## src/rtl/shift_add_mult_p_if.sv

```systemverilog
// Handshake and data bundle for the sequential shift-add multiplier.
//   start  : request a multiply (sampled on the rising edge, honoured only when idle)
//   sgn    : 1 = operands are two's complement, 0 = unsigned
//   x, y   : multiplicand / multiplier, sampled with an accepted start
//   busy   : operation in progress
//   done   : one-cycle pulse, result valid in that cycle
//   result : 2*WIDTH-bit product, held until the next done
interface shift_add_mult_p_if #(
  parameter int unsigned WIDTH = 8
);

  logic                 start;
  logic                 sgn;
  logic [WIDTH-1:0]     x;
  logic [WIDTH-1:0]     y;
  logic                 busy;
  logic                 done;
  logic [2*WIDTH-1:0]   result;

  // Requester side: issues operands, observes status and product
  modport master (
    output start, sgn, x, y,
    input  busy, done, result
  );

  // Multiplier side
  modport slave (
    input  start, sgn, x, y,
    output busy, done, result
  );

endinterface

```

## src/rtl/shift_add_mult_p.sv

```systemverilog
// Parametrised sequential shift-and-add multiplier, one multiplier bit per clock.
// Signed operation multiplies magnitudes and negates the product at the end.
// Latency from accepting edge to done edge is WIDTH+1 clocks; all outputs registered.
// Ports:
//   clk   : rising-edge clock
//   rst_n : asynchronous active-low reset
//   bus   : shift_add_mult_p_if slave (start/sgn/x/y in, busy/done/result out)
module shift_add_mult_p #(
  parameter int unsigned WIDTH = 8
) (
  input  logic              clk,
  input  logic              rst_n,
  shift_add_mult_p_if.slave bus
);

  localparam int unsigned PW = 2 * WIDTH;
  localparam int unsigned CW = (WIDTH > 1) ? $clog2(WIDTH) : 1;

  typedef enum logic [1:0] {
    IDLE = 2'd0,
    CALC = 2'd1,
    SIGN = 2'd2
  } state_t;

  state_t           state;
  logic [PW-1:0]    mcand;
  logic [WIDTH-1:0] mplr;
  logic [PW-1:0]    acc;
  logic [CW-1:0]    count;
  logic             neg;
  logic             busy_q;
  logic             done_q;
  logic [PW-1:0]    result_q;

  // Magnitude of an operand; -2^(WIDTH-1) maps onto itself, which is correct unsigned
  function automatic logic [WIDTH-1:0] mag(input logic [WIDTH-1:0] v, input logic s);
    return (s && v[WIDTH-1]) ? (~v + WIDTH'(1)) : v;
  endfunction

  logic [WIDTH-1:0] x_mag_c;
  logic [WIDTH-1:0] y_mag_c;
  logic             neg_c;

  // Operand preprocessing for the accepting edge
  always_comb begin
    x_mag_c = mag(bus.x, bus.sgn);
    y_mag_c = mag(bus.y, bus.sgn);
    neg_c   = bus.sgn & (bus.x[WIDTH-1] ^ bus.y[WIDTH-1]);
  end

  // Controller and datapath
  always_ff @(posedge clk or negedge rst_n) begin
    if (!rst_n) begin
      state    <= IDLE;
      mcand    <= '0;
      mplr     <= '0;
      acc      <= '0;
      count    <= '0;
      neg      <= 1'b0;
      busy_q   <= 1'b0;
      done_q   <= 1'b0;
      result_q <= '0;
    end else begin
      done_q <= 1'b0;
      case (state)
        IDLE: begin
          if (bus.start) begin
            mcand  <= {{WIDTH{1'b0}}, x_mag_c};
            mplr   <= y_mag_c;
            neg    <= neg_c;
            acc    <= '0;
            count  <= '0;
            busy_q <= 1'b1;
            state  <= CALC;
          end
        end
        CALC: begin
          // Magnitude product of WIDTH-bit values fits in PW bits, so no carry out
          if (mplr[0]) begin
            acc <= acc + mcand;
          end
          mcand <= mcand << 1;
          mplr  <= mplr >> 1;
          count <= count + CW'(1);
          if (count == CW'(WIDTH - 1)) begin
            state <= SIGN;
          end
        end
        SIGN: begin
          result_q <= neg ? (~acc + PW'(1)) : acc;
          done_q   <= 1'b1;
          busy_q   <= 1'b0;
          state    <= IDLE;
        end
        default: begin
          busy_q <= 1'b0;
          state  <= IDLE;
        end
      endcase
    end
  end

  assign bus.busy   = busy_q;
  assign bus.done   = done_q;
  assign bus.result = result_q;

  // Status invariants: done never overlaps busy and is a single-cycle pulse
  a_done_not_busy: assert property (@(posedge clk) disable iff (!rst_n) !(busy_q && done_q));
  a_done_pulse:    assert property (@(posedge clk) disable iff (!rst_n) done_q |=> !done_q);

endmodule

```

## src/flat_wrapper.sv

```systemverilog
// flat-port wrapper written by rule: the top's interface ports become plain ports
module shift_add_mult_p_flat 
#(
  parameter int unsigned WIDTH = 8
)
  (clk, rst_n, bus_start, bus_sgn, bus_x, bus_y, bus_busy, bus_done, bus_result);
  shift_add_mult_p_if #(.WIDTH(WIDTH)) bus_i ();
  input  logic clk;
  input  logic rst_n;
  input wire logic [$bits(bus_i.start)-1:0] bus_start;
  input wire logic [$bits(bus_i.sgn)-1:0] bus_sgn;
  input wire logic [$bits(bus_i.x)-1:0] bus_x;
  input wire logic [$bits(bus_i.y)-1:0] bus_y;
  output wire logic [$bits(bus_i.busy)-1:0] bus_busy;
  output wire logic [$bits(bus_i.done)-1:0] bus_done;
  output wire logic [$bits(bus_i.result)-1:0] bus_result;
  assign bus_i.start = bus_start;
  assign bus_i.sgn = bus_sgn;
  assign bus_i.x = bus_x;
  assign bus_i.y = bus_y;
  assign bus_busy = bus_i.busy;
  assign bus_done = bus_i.done;
  assign bus_result = bus_i.result;
  shift_add_mult_p #(.WIDTH(WIDTH)) u_core (.clk(clk), .rst_n(rst_n), .bus(bus_i));
endmodule
```

## config.mk

```make
export PLATFORM = ihp-sg13g2
export DESIGN_NAME = shift_add_mult_p_flat
export DESIGN_NICKNAME = d
export VERILOG_FILES = /design/src/rtl/shift_add_mult_p_if.sv /design/src/rtl/shift_add_mult_p.sv /design/src/flat_wrapper.sv
export SDC_FILE = /design/constraint.sdc
export NUM_CORES = 1
export LEC_CHECK = 0
export BUFFER_PORTS_ARGS = -buffer_cell sg13g2_buf_1
export CORE_MARGIN = 20
export CORE_UTILIZATION = 40
export DETAILED_ROUTE_END_ITERATION = 8
export PLACE_DENSITY = 0.72
export SLEW_MARGIN = 20
export SYNTH_ARGS = -nofsm -noshare
export SYNTH_HDL_FRONTEND = slang
export SYNTH_SLANG_ARGS = --single-unit
```

## constraint.sdc

```tcl
create_clock -name clk -period 1.58 [get_ports clk]
set_input_delay 0.079 -clock clk [delete_from_list [all_inputs] [get_ports clk]]
set_output_delay 0.079 -clock clk [all_outputs]
set_load 0.1 [all_outputs]
```

# [Word-level counts from Yosys, hierarchy flattened]
# Cells that the tools add are included.
[totals] regBits=64 in_bits=20 out_inout_bits=18 wordCells=53
[op_classes] addsub=5 eq_ne=6 mux=18 n_bitwise=6 reduce_logical=9
[ops] operator="$mux 16" n=4
[ops] operator="$pmux 16 s2" n=2
[ops] operator="$mux 8" n=3
[ops] operator="$add 16x1->16 const B" n=1
[ops] operator="$add 16x16->16" n=1
[ops] operator="$add 8x1->8 const B" n=2
[ops] operator="$not 16->16" n=1
[ops] operator="$not 8->8" n=2
[ops] operator="$pmux 8 s2" n=1
[ops] operator="$reduce_and 2->1" n=4
[ops] operator="$pmux 3 s2" n=1
[ops] operator="$mux 2" n=2
[ops] operator="$ne 2x1->1 const B" n=2
[ops] operator="$pmux 2 s2" n=1
[ops] operator="$add 3x1->3 const B" n=1
[ops] operator="$eq 3x3->1 const B" n=1
[ops] operator="$mux 3" n=1
[ops] operator="$reduce_and 3->1" n=1
[ops] operator="$eq 2x1->1 const B" n=1
[ops] operator="$eq 2x2->1 const B" n=1
[ops] operator="$logic_and 1x1->1" n=2
[ops] operator="$logic_not 2->1" n=1
[ops] operator="$mux 1" n=2
[ops] operator="$ne 2x2->1 const B" n=1
[ops] operator="5 further kinds" n=5

# [Depth between registers and ports, before layout]
# Gate-level depths: netlist (run 1).
[logic_depth] ltp_word=5 depth_mapped=11 mapped_depth_nobuf=10

# [Worst setup path before layout (run 1)]
# Ideal clock, no wire load.
[synth_path] kind="reg2reg" from="reg u_core.acc[6]" to="reg u_core.acc[15]" setup_time_ps=132 arrival_ps=1465 required_time_ps=1448 setup_slack_ps=-17 path_stages_with_launch=12 n_path_buf=1 synth_period_minus_slack_ps=1597 cell_sequence="dfrbpq_1 > buf_4 > xnor2_1 > or4_1 > a21oi_1 > or2_2 > or4_2 > and2_1 > a22oi_1 > nor3_2 > mux2_1 > nand4_1"
[synth_between] elab_chain_len=3
[synth_rtl] item="from (decl)" line="shift_add_mult_p.sv:28" rtl="logic [PW-1:0] acc;"
[synth_rtl] item="from (signal assigned)" line="shift_add_mult_p.sv:80" rtl="acc <= acc + mcand;"
[synth_rtl] item="$add 16x16->16" line="shift_add_mult_p.sv:80"
[synth_rtl] item="$mux 16" line="shift_add_mult_p.sv:79" rtl="if (mplr[0]) begin"
[synth_rtl] item="$pmux 16 s2" line="shift_add_mult_p.sv:65" rtl="case (state)"
# Every way passes these cells. The select of a mux whose other input is x is not followed.
# A chain may end at the register's enable or synchronous reset.

# [Final worst setup path (run 1)]
[layout_path] from="reg u_core.acc[1]" to="reg u_core.acc[15]"
# Same word-level chain as after synthesis.

==> results of run 1 <==
## flip-flops by register name, indices dropped and copies added (netlist names)
| register | flops |
|---|---|
| u_core.state | 2 |
| u_core.bus.result | 16 |
| u_core.mplr | 8 |
| u_core.bus.busy | 1 |
| u_core.count | 3 |
| u_core.neg | 1 |
| u_core.bus.done | 1 |
| u_core.acc | 16 |
| u_core.mcand | 16 |
## metal layers
layer	vias up	global-route usage	routed length, um
Metal1	1975	-	-
Metal2	1699	0.1617	7183
Metal3	153	0.09793	6175
Metal4	7	0.002345	916
Metal5	-	0	43
## synthesized netlist by cell type, types with 5 or more instances
cell      count
nand2b_1      7
xnor2_1      25
nor2b_1       6
a22oi_1      31
nand2_1      76
dfrbpq_1     64
o21ai_1      56
buf_4         7
nor3_1        9
nor2_1       29
nand4_1       5
nand3_1      16
buf_8         8
xor2_1       17
and3_1        5
nor4_1        5
inv_1        32
buf_1        23
and2_1        9
or2_1         5
a21oi_1      20
a21o_1       16
## logic make-up (layout without fill, tap and decap cells)
logic type | Yosys count | count (layout) | synth area share
AO/OA/AOI/OAI | 125 | 125 | 0.1684
buffers and inverters | 73 | 188 | 0.09300
AND/OR/NAND/NOR | 192 | 192 | 0.2273
XOR/XNOR | 42 | 42 | 0.08159
flip-flops | 64 | 64 | 0.4196
multiplexers | 4 | 4 | 0.01020
## worst max path at each step
stage                         startpoint                         end  depth (start not counted)  slack, ps
4_1_cts        u_core.acc[1]$_DFFE_PN0P_  u_core.acc[15]$_DFFE_PN0P_                         10        -30
3_5_place_dp   u_core.acc[1]$_DFFE_PN0P_  u_core.acc[15]$_DFFE_PN0P_                         10       -150
6_report       u_core.acc[1]$_DFFE_PN0P_  u_core.acc[15]$_DFFE_PN0P_                         11       -160
5_1_grt        u_core.acc[1]$_DFFE_PN0P_  u_core.acc[13]$_DFFE_PN0P_                         12       -250
3_3_place_gp   u_core.acc[1]$_DFFE_PN0P_  u_core.acc[15]$_DFFE_PN0P_                         10         -5
2_1_floorplan  u_core.acc[0]$_DFFE_PN0P_  u_core.acc[15]$_DFFE_PN0P_                         11          5
## repair_timing
action / 4_1_cts / 5_1_grt
setup buffers: 21 / 20
resized for setup: 5 / 16
hold endpoints to repair: 3 / 1
hold buffers: 3 / 1
pin swaps: 17 / 32
gates cloned: 0 / 0
endpoints found under the setup margin: 7 / 13
## area by class of cell
class	count	area (um^2)
inverter	32	174.2
fill	1083	9546
clock buffer	17	391.9
timing repair buffer	139	1063
multi-input combinational	363	3720
sequential	64	3141
## where the power goes
group | switching, mW | total [mW] | internal (mW)
registers | 0.366 | 3.46 | 3.10
logic | 2.06 | 3.19 | 1.13
clock network | 0.435 | 1.20 | 0.760
## worst max-delay path, stage by stage, from the launching register on
cell	delay, ps
dfrbpq_2	200
a22oi_1	100
o21ai_1	120
buf_1	100
nand3_1	130
a22oi_1	170
or4_2	170
and2_1	100
a22oi_1	160
nor3_2	150
mux2_1	190
nand4_1	40
## stage by stage
step,std cells,setup slack (ps)
5_1_grt,615,-245.7
3_5_place_dp,571,-149.8
4_1_cts,612,-32.59
6_report,615,-156.3
2_1_floorplan,500,5.415
3_3_place_gp,571,-5.317
==> impl_metrics.yaml, run 1 <==
critical_path:
  ff2ff_setup_slack_ps: -160
  worst-setup-path-type: "flip-flop to flip-flop"
  rr_worst_depth: 11
  r2r-end: "u_core.acc[15]$_DFFE_PN0P_"
  cp_max_fo: 4
  cp_data_required_time_ps: 1790
  timing.rr.start: "u_core.acc[1]$_DFFE_PN0P_"
  end_kind: "flip-flop"
  crit_arrival_ps: 1950
  start_kind: "flip-flop"
clock_tree:
  cts_made_buffers: 17
  cts_tree: "done"
  cts_sinks: 64
  cts.clk_slew.worst_paths_ps: 30
  h-tree-depth: 4
  cts-root-buf: "buf_4"
  cts_max_path_buffers: 2
  clock_latency_ps: 330
final_layout:
  nets: 637
  mostFrequentLayoutCell: "buf_1"
  area_growth_pct: 13.60
  drive_above_1_share: 0.09268
  finalInstanceArea_um2: 8490
  n_antenna_cell: 0
  final_core_util: 0.4707
  final_cell_mix: "buf_1 (125), nand2_1 (75), dfrbpq_1 (61)"
floorplan:
  die_w_um: 176.7
  tapCellCount: 0
  fp.dieH_um: 176.7
  dieArea_um2: 31220
  placementRows: 35
  ios: 38
  start_util: 0.4144
  coreArea_um2: 18040
worst_hold_path:
  hold_path_class: "input pin to flip-flop"
  holdPathEnd: "u_core.mplr[0]$_DFFE_PN0P_"
  whs_path_depth: 3
  hold_start: "bus_y[0]"
detailed_routing:
  drc_errors: 0
  detail-route-antenna-nets: 0
  firstDrtPassIters: 4
  wirelength_mm: 14.32
  routed_via_density: 6.234
  drtIter0Drc: 219
  dr_total_vias: 3834
  wl_per_cell_um: 23.28
place:
  place_area_um2: 7775
  dp_hpwl_mm: 10.72
  port_buffers: 37
  gp_congestion: 0.5246
power_and_ir_drop:
  irDropWorstVdd_mv: 11.19
  total_power_mw: 7.850
  p_per_area_nw_per_um2: 924.6
  p_leak_nw: 638.4
yosys:
  synth.avg_cell_area_um2: 14.95
  netlist.top_cell.by_area: "dfrbpq_1"
  synth_nets: 520
  netlist_area_um2: 7474
  synth-main-ff-cell: "dfrbpq_1"
  synth_cells: 500
  synthTopCellsByArea: "dfrbpq_1 (42%), nand2_1 (7.4%), o21ai_1 (6.8%)"
  synth_cell_types: 36
  yosys_warnings: 1
  ys_seq_elements: 64
  synth.top_cell.area_share: 0.4196
  yosysSeqAreaShare: 0.4196
global_route:
  grt_pass1_wl_mm: 22.85
  grt_overflow: 0
  grt_start_max_net_pins: 17
  grtUsageTotal: 0.06351
  antenna_found_initial: 0
  grt_pass1_vias: 3766
timing:
  tightest_slew_ps: 433.4
  maxSlewHeadroom: 0.8272
  rsz0062_at_grt: "true"
  hold_violations: 0
  post-route-period-util: 1.099
  finalSetupViolCount: 8
  clock.fmax_mhz: 576.0
  layout_min_cycle_time_ps: 1736
  holdWs_ps: 23.25
  setup_ws_ps: -156.3
  drv_fanout: 1
  skew_ps: 7.386
  tns_ps: -860.1
  drv_slew: 0
run:
  maxCapViolations: 0
run_status:
  violations: "max-fanout violations, negative setup slack"
  outcome: "finished, violations left"
(Power assumes the default switching activity.)
==> inputs of run 2 (changes only) <==
--- a/config.mk
+++ b/config.mk
@@ -5,11 +5,13 @@
 export SDC_FILE = /design/constraint.sdc
 export NUM_CORES = 1
 export LEC_CHECK = 0
+export ABC_AREA = 0
 export BUFFER_PORTS_ARGS = -buffer_cell sg13g2_buf_1
 export CORE_MARGIN = 20
 export CORE_UTILIZATION = 40
 export DETAILED_ROUTE_END_ITERATION = 8
-export PLACE_DENSITY = 0.72
+export PLACE_DENSITY_LB_ADDON = 0.15
+export REMOVE_ABC_BUFFERS = 1
 export SLEW_MARGIN = 20
 export SYNTH_ARGS = -nofsm -noshare
 export SYNTH_HDL_FRONTEND = slang
==> run 2 against run 1 <==
Against the previous run:
- the run still ends with max-fanout violations, negative setup slack unresolved
- critical endpoint is now u_core.acc[14]$_DFFE_PN0P_
- largest power group unchanged
- clock-buffer cell count unchanged
- die area did not move
- cell count down 0.49%
- wire length grew 0.27%
- via count fell by 5.1%
- maximum frequency grew 5.0%
==> impl_metrics.yaml, run 2 (synthesis results as in run 1) <==
floorplan:
  placementRows: 35
  ios: 38
  dieArea_um2: 31220
  start_util: 0.4144
  tapCellCount: 0
  die_w_um: 176.7
  fp.dieH_um: 176.7
  coreArea_um2: 18040
power_and_ir_drop:
  p_per_area_nw_per_um2: 927.2
  p_sw_mw: 2.850
  combPwrFrac: 0.408
  swShare: 0.3622
  internal-power_mw: 5.019
  p_leak_nw: 637.9
  irDropWorstVdd_mv: 10.15
  p_seq_frac: 0.437
  clkPwrFrac: 0.155
  total_power_mw: 7.870
final_layout:
  nets: 634
  finalInstanceArea_um2: 8488
  area_growth_pct: 13.57
  fillers: 1085
  final_cell_mix: "buf_1 (120), nand2_1 (75), dfrbpq_1 (59)"
  mostFrequentLayoutCell: "buf_1"
  drive_above_1_share: 0.1013
  fin_cells: 612
  final_core_util: 0.4706
  n_antenna_cell: 0
clock_tree:
  cts-root-buf: "buf_4"
  clock_latency_ps: 330
  cts_made_buffers: 17
  cts_sinks: 64
  cts.clk_slew.worst_paths_ps: 30
  cts_max_path_buffers: 2
  cts_tree: "done"
  h-tree-depth: 4
critical_path:
  worstPathCellList: "buf_2 -> and3_1 -> o21ai_1 -> a221oi_1 -> a21o_1 -> or4_2 -> nand4_1 -> buf_1 -> nand3_1 -> nor3_2 -> and2_1 -> mux2_1"
  cp_slowest_stage_delay_ps: 250
  timing.rr.start: "u_core.mcand[6]$_DFFE_PN0P_"
  r2r-end: "u_core.acc[14]$_DFFE_PN0P_"
  cp-endpoint: "u_core.acc[14]$_DFFE_PN0P_"
  cp_num_cells: 12
  end_kind: "flip-flop"
  start_kind: "flip-flop"
  crit_arrival_ps: 1870
  crit_start: "u_core.mcand[6]$_DFFE_PN0P_"
  worst-setup-path-type: "flip-flop to flip-flop"
  crit_buf_inv: 2
  cp_data_required_time_ps: 1790
  ff2ff_setup_slack_ps: -70
  crit_family: "simple AND/OR/NAND/NOR gates"
  crit_slowest_cell: "or4_2"
  cp_max_fo: 4
  rr_worst_depth: 12
place:
  port_buffers: 37
  gp_congestion: 0.4865
  dp_hpwl_mm: 10.99
  numPlacedInstances: 582
  dp_slack_ps: -109.4
  place_area_um2: 7885
global_route:
  grt_start_max_net_pins: 17
  antenna_found_initial: 0
  grtUsageTotal: 0.06507
  grt_overflow: 0
  grt_pass1_wl_mm: 23.15
  grt_pass1_vias: 3707
timing:
  skew_ps: 4.780
  drv_slew: 0
  drv_fanout: 1
  tns_ps: -283.4
  maxSlewHeadroom: 0.8305
  clock.fmax_mhz: 604.5
  hold_violations: 0
  layout_min_cycle_time_ps: 1654
  setup_ws_ps: -74.34
  post-route-period-util: 1.047
  tightest_slew_ps: 425.1
  rsz0062_at_grt: "true"
  finalSetupViolCount: 7
  holdWs_ps: 17.29
run_status:
  outcome: "finished, violations left"
  violations: "max-fanout violations, negative setup slack"
run:
  maxCapViolations: 0
detailed_routing:
  metal2Wirelength_mm: 7.530
  dr_wl_metal4_um: 509
  dr_total_vias: 3640
  firstDrtPassIters: 4
  wl_per_cell_um: 23.46
  drc_errors: 0
  drtIter0Drc: 235
  detail-route-antenna-nets: 0
  routed_via_density: 5.948
  wirelength_mm: 14.36
  wl_metal3_mm: 6.263
worst_hold_path:
  hold_path_class: "input pin to flip-flop"
==> run 2: what timing repair did <==
item / 4_1_cts / 5_1_grt
endpoints found under the hold margin: 2 / 0
endpoints found under the setup margin: 7 / 13
resized for setup: 11 / 9
hold buffers: 2 / 0
pin swaps: 18 / 25
setup buffers: 8 / 19
==> run 2: area by class of cell <==
| type | instances | area, um^2 | share of cell area |
|---|---|---|---|
| inverters | 32 | 174.2 | 0.02052 |
| flip-flops and latches | 64 | 3144 | 0.3705 |
| repair buffers | 136 | 1065 | 0.1255 |
| multi-input cells | 363 | 3712 | 0.4374 |
| clock buffers | 17 | 391.9 | 0.04617 |
==> run 2: worst min path at each step <==
stage	cells past startpoint	slack, ps	end	start
after global routing	3	7	u_core.mplr[0]$_DFFE_PN0P_	bus_y[0]
final	3	20	u_core.mplr[4]$_DFFE_PN0P_	bus_start
after CTS	3	7	u_core.mplr[0]$_DFFE_PN0P_	bus_y[0]
after global placement	2	270	u_core.bus.result[4]$_DFFE_PN0P_	u_core.bus.result[4]$_DFFE_PN0P_
after detailed placement	2	270	u_core.bus.result[3]$_DFFE_PN0P_	u_core.bus.result[3]$_DFFE_PN0P_
after floorplan	0	180	u_core.acc[0]$_DFFE_PN0P_	rst_n
==> run 2: metal layers <==
metal	track usage	vias to the layer above	share of wire
Metal1	-	1970	-
Metal2	0.1637	1580	0.52
Metal3	0.1036	86	0.44
Metal4	0	4	0.035
Metal5	0	-	0.0036
==> run 2: power groups by stage <==
stage	Combinational, mW	Sequential, mW	Clock [mW]
2_1_floorplan	1.56	4.05	0
3_3_place_gp	3.08	3.44	0
3_5_place_dp	3.12	3.45	0
4_1_cts	3.18	3.44	1.25
5_1_grt	3.57	3.50	1.31
6_report	3.21	3.44	1.22
==> run 2: worst reg2reg max path: cells and delay by family (launching register included) <==
family | cells | stage delay [ps]
AOI/OAI and AO/OA | 3 | 340
buffers and inverters | 2 | 160
DFF | 1 | 190
muxes | 1 | 80
and+or+nand+nor | 6 | 770
==> inputs of run 3 (changes only) <==
--- a/config.mk
+++ b/config.mk
@@ -10,7 +10,6 @@
 export CORE_MARGIN = 20
 export CORE_UTILIZATION = 40
 export DETAILED_ROUTE_END_ITERATION = 8
-export PLACE_DENSITY_LB_ADDON = 0.15
 export REMOVE_ABC_BUFFERS = 1
 export SLEW_MARGIN = 20
 export SYNTH_ARGS = -nofsm -noshare
==> run 3 against run 2 <==
Against the previous run:
- global-route usage is 0.48 points lower
- the flow still finishes with violations (max-fanout violations, negative setup slack)
- cell area is 1.0% lower
- sequential share of layout area is 0.38 points higher
- worst setup slack lost 29 ps
- cell count down 0.65%
- clock skew increased by 4.1 ps
- clock power about the same
- die area did not move
- non-clock buffer count is 4 lower
- sequential power barely moved
- critical path type unchanged
- core utilization decreased by 0.47 points
==> impl_metrics.yaml, run 3 (synthesis results as in run 1) <==
run_status:
  outcome: "finished, violations left"
  violations: "max-fanout violations, negative setup slack"
power_and_ir_drop:
  combPwrFrac: 0.399
  p_leak_nw: 637.5
  irDropWorstVdd_mv: 8.217
  total_power_mw: 7.762
  p_per_area_nw_per_um2: 923.8
  swShare: 0.3618
  internal-power_mw: 4.953
  p_sw_mw: 2.809
  clkPwrFrac: 0.156
  p_seq_frac: 0.444
timing:
  clock.fmax_mhz: 594.2
  rsz0062_at_grt: "true"
  hold_violations: 0
  post-route-period-util: 1.065
  drv_slew: 0
  maxSlewHeadroom: 0.8271
  skew_ps: 8.872
  setup_ws_ps: -103.1
  tightest_slew_ps: 433.5
  finalSetupViolCount: 6
  drv_fanout: 1
  layout_min_cycle_time_ps: 1683
clock_tree:
  h-tree-depth: 4
  cts_sinks: 64
  cts.clk_slew.worst_paths_ps: 30
  cts_max_path_buffers: 2
  clock_latency_ps: 330
  cts_tree: "done"
  cts-root-buf: "buf_4"
  cts_made_buffers: 17
detailed_routing:
  metal2Wirelength_mm: 7.047
  firstDrtPassIters: 4
  drtIter0Drc: 176
  wl_per_cell_um: 22.50
  drc_errors: 0
  dr_total_vias: 3639
  wirelength_mm: 13.68
  dr_wl_metal4_um: 366
  routed_via_density: 5.985
  detail-route-antenna-nets: 0
  wl_metal3_mm: 6.245
global_route:
  grt_overflow: 0
  grtUsageTotal: 0.06026
  antenna_found_initial: 0
  grt_pass1_wl_mm: 21.66
  grt_pass1_vias: 3675
  grt_start_max_net_pins: 17
critical_path:
  rr_worst_depth: 12
  worstPathCellList: "a22oi_1 -> o21ai_1 -> nand3_1 -> buf_1 -> buf_2 -> a22oi_1 -> nor4_2 -> o21ai_1 -> buf_2 -> nand4_1 -> a21o_1 -> a22oi_1"
  cp_data_required_time_ps: 1790
  cpMostUsedCell: "a22oi_1"
  crit_arrival_ps: 1890
  cp_max_fo: 4
  ff2ff_setup_slack_ps: -100
  worst-setup-path-type: "flip-flop to flip-flop"
  crit_slowest_cell: "dfrbpq_2"
  cp_num_cells: 12
  end_kind: "flip-flop"
  crit_family: "compound AO/OA/AOI/OAI gates"
  start_kind: "flip-flop"
  cp_slowest_stage_delay_ps: 200
  crit_buf_inv: 3
place:
  port_buffers: 37
  gp_congestion: 0.5067
  dp_hpwl_mm: 10.69
final_layout:
  nets: 630
  drive_above_1_share: 0.09375
  mostFrequentLayoutCell: "buf_1"
  final_cell_mix: "buf_1 (117), nand2_1 (76), dfrbpq_1 (59)"
  final_core_util: 0.4659
  area_growth_pct: 12.43
  n_antenna_cell: 0
worst_hold_path:
  whs_path_depth: 4
  hold_path_class: "input pin to flip-flop"
floorplan:
  tapCellCount: 0
  coreArea_um2: 18040
  placementRows: 35
  start_util: 0.4144
  die_w_um: 176.7
  dieArea_um2: 31220
  fp.dieH_um: 176.7
  ios: 38
run:
  maxCapViolations: 0
-- run 3: timing repair --
action                                  in CTS  in global routing
hold buffers                                 2                  0
resized for setup                            8                  9
pin swaps                                   19                 15
endpoints found under the hold margin        2                  0
endpoints found under the setup margin       6                 11
setup buffers                                5                  6
-- run 3: worst register-to-register path, stage delays in order, from the launching register on --
cell and delay [ps]:
dfrbpq_2 200, a22oi_1 80, o21ai_1 130, nand3_1 120, buf_1 90, buf_2 80, a22oi_1 150, nor4_2 100
o21ai_1 150, buf_2 120, nand4_1 110, a21o_1 150, a22oi_1 60
-- run 3: worst paths after layout --
| kind | to | from |
|---|---|---|
| setup reg to reg | u_core.acc[9]$_DFFE_PN0P_ | u_core.acc[1]$_DFFE_PN0P_ |
| hold reg to reg | u_core.bus.result[6]$_DFFE_PN0P_ | u_core.bus.result[6]$_DFFE_PN0P_ |
| setup / recovery | u_core.acc[9]$_DFFE_PN0P_ | u_core.acc[1]$_DFFE_PN0P_ |
| max in group asynchronous | u_core.bus.result[7]$_DFFE_PN0P_ | rst_n |
| min in group asynchronous | u_core.mcand[11]$_DFFE_PN0P_ | rst_n |
| hold / removal | u_core.mplr[7]$_DFFE_PN0P_ | bus_y[6] |
-- run 3: power by group through the flow --
stage / clock [mW] / sequential, mW / combinational, mW
after floorplan: 0 / 4.05 / 1.56
after global placement: 0 / 3.44 / 2.95
after detailed placement: 0 / 3.46 / 3.03
after CTS: 1.24 / 3.45 / 3.06
after global routing: 1.31 / 3.52 / 3.39
final: 1.21 / 3.45 / 3.10
-- run 3: cell type report --
| cell class | instances | area (um^2) |
|---|---|---|
| sequential | 64 | 3144 |
| multi-input combinational | 363 | 3687 |
| inverter | 32 | 174.2 |
| fill | 1117 | 9633 |
| clock buffer | 17 | 391.9 |
| timing repair buffer | 132 | 1005 |
-- run 3: layer usage --
metal | share of wire | up-vias | track usage
Metal5 | 0.0012 | - | 0
Metal4 | 0.027 | 2 | 0.0008795
Metal3 | 0.46 | 60 | 0.1011
Metal2 | 0.52 | 1603 | 0.1441
Metal1 | - | 1974 | -
-- run 3: stage by stage --
step | cells | setup slack [ps] | hold slack [ps] | TNS (ps) | instance area (um^2)
2_1_floorplan | 459 | -121.5 | 176.0 | -1326 | 6953
3_5_place_dp | 580 | -83.20 | 273.9 | -379.8 | 7851
3_3_place_gp | 579 | -40.42 | 269.0 | -55.99 | 7844
4_1_cts | 604 | -35.04 | 0.6938 | -93.86 | 8334
6_report | 608 | -103.1 | 20.16 | -404.8 | 8402
5_1_grt | 608 | -252.0 | 17.90 | -1759 | 8402
